===== src/rtl/pipe_hazard_ctrl.sv =====
// pipe_hazard_ctrl: hazard control for a 5-stage in-order pipeline.
// Generates forwarding selects, load-use stalls, branch flushes, and
// data-memory wait freezes, plus a sticky memory-timeout flag.
// Optional macro HAZARD_STATS_EN adds saturating event counters
// (lu_cnt, br_cnt, frz_cnt).
//
// Stall/flush outputs are combinational from the registered state and the
// current inputs. A freeze holds every pipeline register and masks the
// load-use and branch responses. The held EX instruction presents those
// hazards again once the freeze ends.
module pipe_hazard_ctrl #(
    parameter int INIT_CYCLES = 2,
    parameter int MEM_TIMEOUT = 16
) (
    input  logic       clk,
    input  logic       rst,
    input  logic [4:0] rs1_d,
    input  logic [4:0] rs2_d,
    input  logic [4:0] rs1_e,
    input  logic [4:0] rs2_e,
    input  logic [4:0] rd_e,
    input  logic [4:0] rd_m,
    input  logic [4:0] rd_w,
    input  logic       reg_write_m,
    input  logic       reg_write_w,
    input  logic       load_e,
    input  logic       pc_src_e,
    input  logic       mem_req_m,
    input  logic       mem_ready,
    output logic       stall_f,
    output logic       stall_d,
    output logic       stall_em,
    output logic       flush_d,
    output logic       flush_e,
    output logic [1:0] fwd_a_e,
    output logic [1:0] fwd_b_e,
`ifdef HAZARD_STATS_EN
    output logic [15:0] lu_cnt,
    output logic [15:0] br_cnt,
    output logic [15:0] frz_cnt,
`endif
    output logic       mem_err,
    output logic [1:0] state
);

    localparam int IW = (INIT_CYCLES > 1) ? $clog2(INIT_CYCLES) : 1;
    localparam int WW = (MEM_TIMEOUT > 1) ? $clog2(MEM_TIMEOUT + 1) : 1;
    localparam logic [IW-1:0] INIT_LAST = (INIT_CYCLES > 1) ? IW'(INIT_CYCLES - 1) : '0;

    typedef enum logic [1:0] {
        ST_INIT = 2'b00,
        ST_RUN  = 2'b01,
        ST_WAIT = 2'b10,
        ST_HALT = 2'b11
    } state_t;

    state_t        state_q, state_d;
    logic [IW-1:0] init_cnt_q, init_cnt_d;
    logic [WW-1:0] wait_cnt_q, wait_cnt_d;
    logic          mem_err_q, mem_err_d;
    logic          load_use;
    logic          freeze;
    logic          normal;

    assign state   = state_q;
    assign mem_err = mem_err_q;

    // Forwarding select: MEM result beats WB result; x0 is never forwarded.
    always_comb begin
        fwd_a_e = 2'b00;
        fwd_b_e = 2'b00;
        if (reg_write_m && rd_m != 5'd0 && rd_m == rs1_e)      fwd_a_e = 2'b10;
        else if (reg_write_w && rd_w != 5'd0 && rd_w == rs1_e) fwd_a_e = 2'b01;
        if (reg_write_m && rd_m != 5'd0 && rd_m == rs2_e)      fwd_b_e = 2'b10;
        else if (reg_write_w && rd_w != 5'd0 && rd_w == rs2_e) fwd_b_e = 2'b01;
    end

    assign load_use = load_e && (rd_e != 5'd0) && ((rd_e == rs1_d) || (rd_e == rs2_d));

    // Next-state logic and stall/flush outputs for the control FSM.
    always_comb begin
        state_d    = state_q;
        init_cnt_d = init_cnt_q;
        wait_cnt_d = wait_cnt_q;
        mem_err_d  = mem_err_q;
        freeze     = 1'b0;
        normal     = 1'b0;
        stall_f    = 1'b0;
        stall_d    = 1'b0;
        stall_em   = 1'b0;
        flush_d    = 1'b0;
        flush_e    = 1'b0;
        case (state_q)
            ST_INIT: begin
                stall_f = 1'b1;
                flush_d = 1'b1;
                flush_e = 1'b1;
                if (init_cnt_q == INIT_LAST) begin
                    init_cnt_d = '0;
                    state_d    = ST_RUN;
                end else begin
                    init_cnt_d = init_cnt_q + 1'b1;
                end
            end
            ST_RUN: begin
                if (mem_req_m && !mem_ready) begin
                    freeze     = 1'b1;
                    wait_cnt_d = WW'(1);
                    if (MEM_TIMEOUT <= 1) begin
                        mem_err_d = 1'b1;
                        state_d   = ST_HALT;
                    end else begin
                        state_d = ST_WAIT;
                    end
                end else begin
                    normal = 1'b1;
                end
            end
            ST_WAIT: begin
                if (!mem_ready) begin
                    freeze     = 1'b1;
                    wait_cnt_d = wait_cnt_q + 1'b1;
                    if (wait_cnt_q + 1'b1 == WW'(MEM_TIMEOUT)) begin
                        mem_err_d = 1'b1;
                        state_d   = ST_HALT;
                    end
                end else begin
                    normal     = 1'b1;
                    wait_cnt_d = '0;
                    state_d    = ST_RUN;
                end
            end
            default: begin
                freeze = 1'b1;
            end
        endcase

        if (freeze) begin
            stall_f  = 1'b1;
            stall_d  = 1'b1;
            stall_em = 1'b1;
        end
        if (normal) begin
            if (pc_src_e) begin
                flush_d = 1'b1;
                flush_e = 1'b1;
            end else if (load_use) begin
                stall_f = 1'b1;
                stall_d = 1'b1;
                flush_e = 1'b1;
            end
        end
    end

    // FSM state, counters and sticky error flag.
    always_ff @(posedge clk) begin
        if (!rst) begin
            state_q    <= ST_INIT;
            init_cnt_q <= '0;
            wait_cnt_q <= '0;
            mem_err_q  <= 1'b0;
        end else begin
            state_q    <= state_d;
            init_cnt_q <= init_cnt_d;
            wait_cnt_q <= wait_cnt_d;
            mem_err_q  <= mem_err_d;
        end
    end

`ifdef HAZARD_STATS_EN
    logic [15:0] lu_cnt_q, lu_cnt_d;
    logic [15:0] br_cnt_q, br_cnt_d;
    logic [15:0] frz_cnt_q, frz_cnt_d;

    assign lu_cnt  = lu_cnt_q;
    assign br_cnt  = br_cnt_q;
    assign frz_cnt = frz_cnt_q;

    // Saturating event counters for applied load-use stalls, branch flushes and freezes.
    always_comb begin
        lu_cnt_d  = lu_cnt_q;
        br_cnt_d  = br_cnt_q;
        frz_cnt_d = frz_cnt_q;
        if (normal && !pc_src_e && load_use && lu_cnt_q != 16'hFFFF) lu_cnt_d = lu_cnt_q + 16'd1;
        if (normal && pc_src_e && br_cnt_q != 16'hFFFF)              br_cnt_d = br_cnt_q + 16'd1;
        if (freeze && frz_cnt_q != 16'hFFFF)                         frz_cnt_d = frz_cnt_q + 16'd1;
    end

    // Counter registers.
    always_ff @(posedge clk) begin
        if (!rst) begin
            lu_cnt_q  <= '0;
            br_cnt_q  <= '0;
            frz_cnt_q <= '0;
        end else begin
            lu_cnt_q  <= lu_cnt_d;
            br_cnt_q  <= br_cnt_d;
            frz_cnt_q <= frz_cnt_d;
        end
    end
`endif

endmodule


===== config.mk =====
export PLATFORM = ihp-sg13g2
export DESIGN_NAME = pipe_hazard_ctrl
export DESIGN_NICKNAME = d
export VERILOG_FILES = /design/src/rtl/pipe_hazard_ctrl.sv
export SDC_FILE = /design/constraint.sdc
export NUM_CORES = 1
export LEC_CHECK = 0
export BUFFER_PORTS_ARGS = -buffer_cell sg13g2_buf_2
export CAP_MARGIN = 20
export CORE_AREA = 24 24 100 103
export DETAILED_ROUTE_END_ITERATION = 10
export DIE_AREA = 0 0 124 127
export GPL_ROUTABILITY_DRIVEN = 1
export PLACE_DENSITY_LB_ADDON = 0.15
export SETUP_SLACK_MARGIN = 0.5
export SLEW_MARGIN = 20
export SYNTH_ARGS = -nofsm -noshare
export SYNTH_HDL_FRONTEND = slang
export SYNTH_SLANG_ARGS = --single-unit

===== constraint.sdc =====
create_clock -name clk -period 1.1 [get_ports clk]
set_input_delay 0.22 -clock clk [delete_from_list [all_inputs] [get_ports clk]]
set_output_delay 0.22 -clock clk [all_outputs]
set_load 0.02 [all_outputs]

==> reports/results.tsv <==
metric	value	unit
start_util	0.290	
hp-class	in -> reg	
maxCapViolations	0	
setup_slack	-0.195	ns
ant_nets	0	
drtPass1Iterations	4	
diodes	0	
critPathKind	in -> out	
rsz0062_at_grt	true	
required	0.88	ns
fp.dieArea	15700	sq um
yosys_warnings	1	
setup_viol_count_final	7	
finalCriticalPeriod	1.29	ns
port_buffers	54	
vias_per_cell	5.07	
fin_crit_sh	1.18	
ys_types	22	
grt_pass1_wl	8.19	mm
ys_ff_latch	9	
grt_antenna_before_repair	0	
first_global_vias	1244	
cts_tree	done	
critPathArrivalTime	1.07	ns
p_leak	185	nW
htree_levels	1	
r2r_slack	0.06	ns
postSynthCellCount	125	
hpwl	4.46	mm
dr.first_iter.drc_count	70	
max_slew_margin	0.923	
vdd_drop_max	5080	uV
slew_violations	0	
synth_area	1660	sq um
grt_max_degree	8	
synth_most_common_cell	xor2_1	
fin_cells	235	
drcViolationCount	0	
cts_buffer_depth	2	
avgSynthCellArea	13.3	sq um
grt_overflow	0	
chipWidth	124	microns
numClockSinks	9	
skew	0.00325	ns
yosysTopAreaCell	dfrbpq_1	
tightest_slew	0.194	ns
tapCellCount	0	
core	5730	sq um
synth_top_area_share	0.266	
area_growth	99.2	%
synth_ff_type	dfrbpq_1	
grt_usage	0.0469	
end_kind	output port	
die_y	127	microns
numCtsBuffers	3	
vias	1192	
total_power	1.34	mW
drive_above_1_share	0.391	
cp_max_fo	4	
finalHoldViolCount	0	
max_freq	0.772	GHz
boundaryPins	55	
nets	279	
synth_commonest_cells	xor2_1 (25), o21ai_1 (15), dfrbpq_1 (9)	
detail_route.wl_per_cell	24.2	microns
ys_seq_area_frac	0.266	
drv_fanout	0	
power.density	407	nW/um^2
synth_area_leaders	dfrbpq_1 (27%), xor2_1 (22%), o21ai_1 (8.2%), xnor2_1 (5.2%), a21oi_1 (3.8%)	
critPathLaunchType	input port	
rows	20	
failed_checks	setup timing	
cts.clk_slew.worst_paths	0.04	ns
clkLatencyLatePin	0.16	ns
cts-root-buf	buf_4	
wl	5.68	mm
dpl.cell_count	208	
place_congestion	0.577	
status	complete, but fails checks	
[report_power, final]
part	internal, mW	total (mW)	switching, mW
logic	0.411	0.656	0.245
registers	0.492	0.515	0.0227
clock network	0.103	0.174	0.0714
total	1.01	1.34	0.339
[final cells by class]
cell class	instances	area [sq um]
repair buffers	98	1430
multi-input cells	108	1280
clock inverters	1	5.44
inverters	7	41.7
clock buffers	3	43.5
tie cells	9	65.3
flip-flops and latches	9	446
fillers	319	2430
[routing by layer]
| metal | global-route usage | wire length [microns] | vias up |
|---|---|---|---|
| Metal1 | - | - | 648 |
| Metal2 | 0.131 | 3410 | 530 |
| Metal3 | 0.0656 | 2190 | 14 |
| Metal4 | 0 | 79 | 0 |
| Metal5 | 0 | 0 | - |
[flip-flops by register name, indices dropped and copies added, names as in the netlist]
name and flops:
init_cnt_q 1, mem_err 1, state 2, wait_cnt_q 5
[path summary, 6_finish.rpt]
check	start	end	cells after the start
setup / recovery	rs1_d[1]	stall_d	8
hold / removal	rst	init_cnt_q	2
setup reg to reg	state[0]	wait_cnt_q[2]	9
hold reg to reg	wait_cnt_q[3]	wait_cnt_q[3]	2
[cell usage in the layout (no fill, tap or decap), drive strengths merged, types with 7 or more instances in the layout]
cell type	n
nor2	8
tiehi	9
buf	101
o21ai	15
dfrbpq	9
a21oi	7
inv	8
xor2	25
[repair_timing]
action / CTS / global route
setup buffers: 18 / 5
resized for setup: 40 / 13
pin swaps: 30 / 13
setup endpoints to repair: 21 / 21
hold buffers: 0 / 0
[stage by stage]
step | utilization | TNS [ns] | setup WS (ns) | cell area (sq um) | hold WS [ns]
final | 0.577 | -0.875 | -0.195 | 3310 | 0.238
after global routing | 0.577 | -1.42 | -0.275 | 3310 | 0.240
after CTS | 0.542 | -0.839 | -0.165 | 3110 | 0.233
after detailed placement | 0.425 | -0.941 | -0.193 | 2440 | 0.325
after global placement | 0.425 | -0.682 | -0.143 | 2440 | 0.322
after floorplan | - | 0 | 0.0158 | 1790 | 0.302
[cell families (layout without fill, tap and decap cells)]
logic type,count (synthesis),in the layout,synth area share
AOI/OAI and AO/OA,26,26,0.149
xor gates and xnor gates,31,31,0.271
buffers and inverters,7,109,0.0230
DFF,9,9,0.266
other,1,9,0.00437
and+or+nand+nor,51,51,0.287
[worst max-delay path, stage by stage]
cell and delay [ns]:
buf_8 0.06, xor2_1 0.12, nor3_2 0.12, a22oi_1 0.13, buf_1 0.10, o21ai_1 0.09, and3_2 0.16, buf_8 0.08
Note: power is estimated with default switching activity, not from simulation.
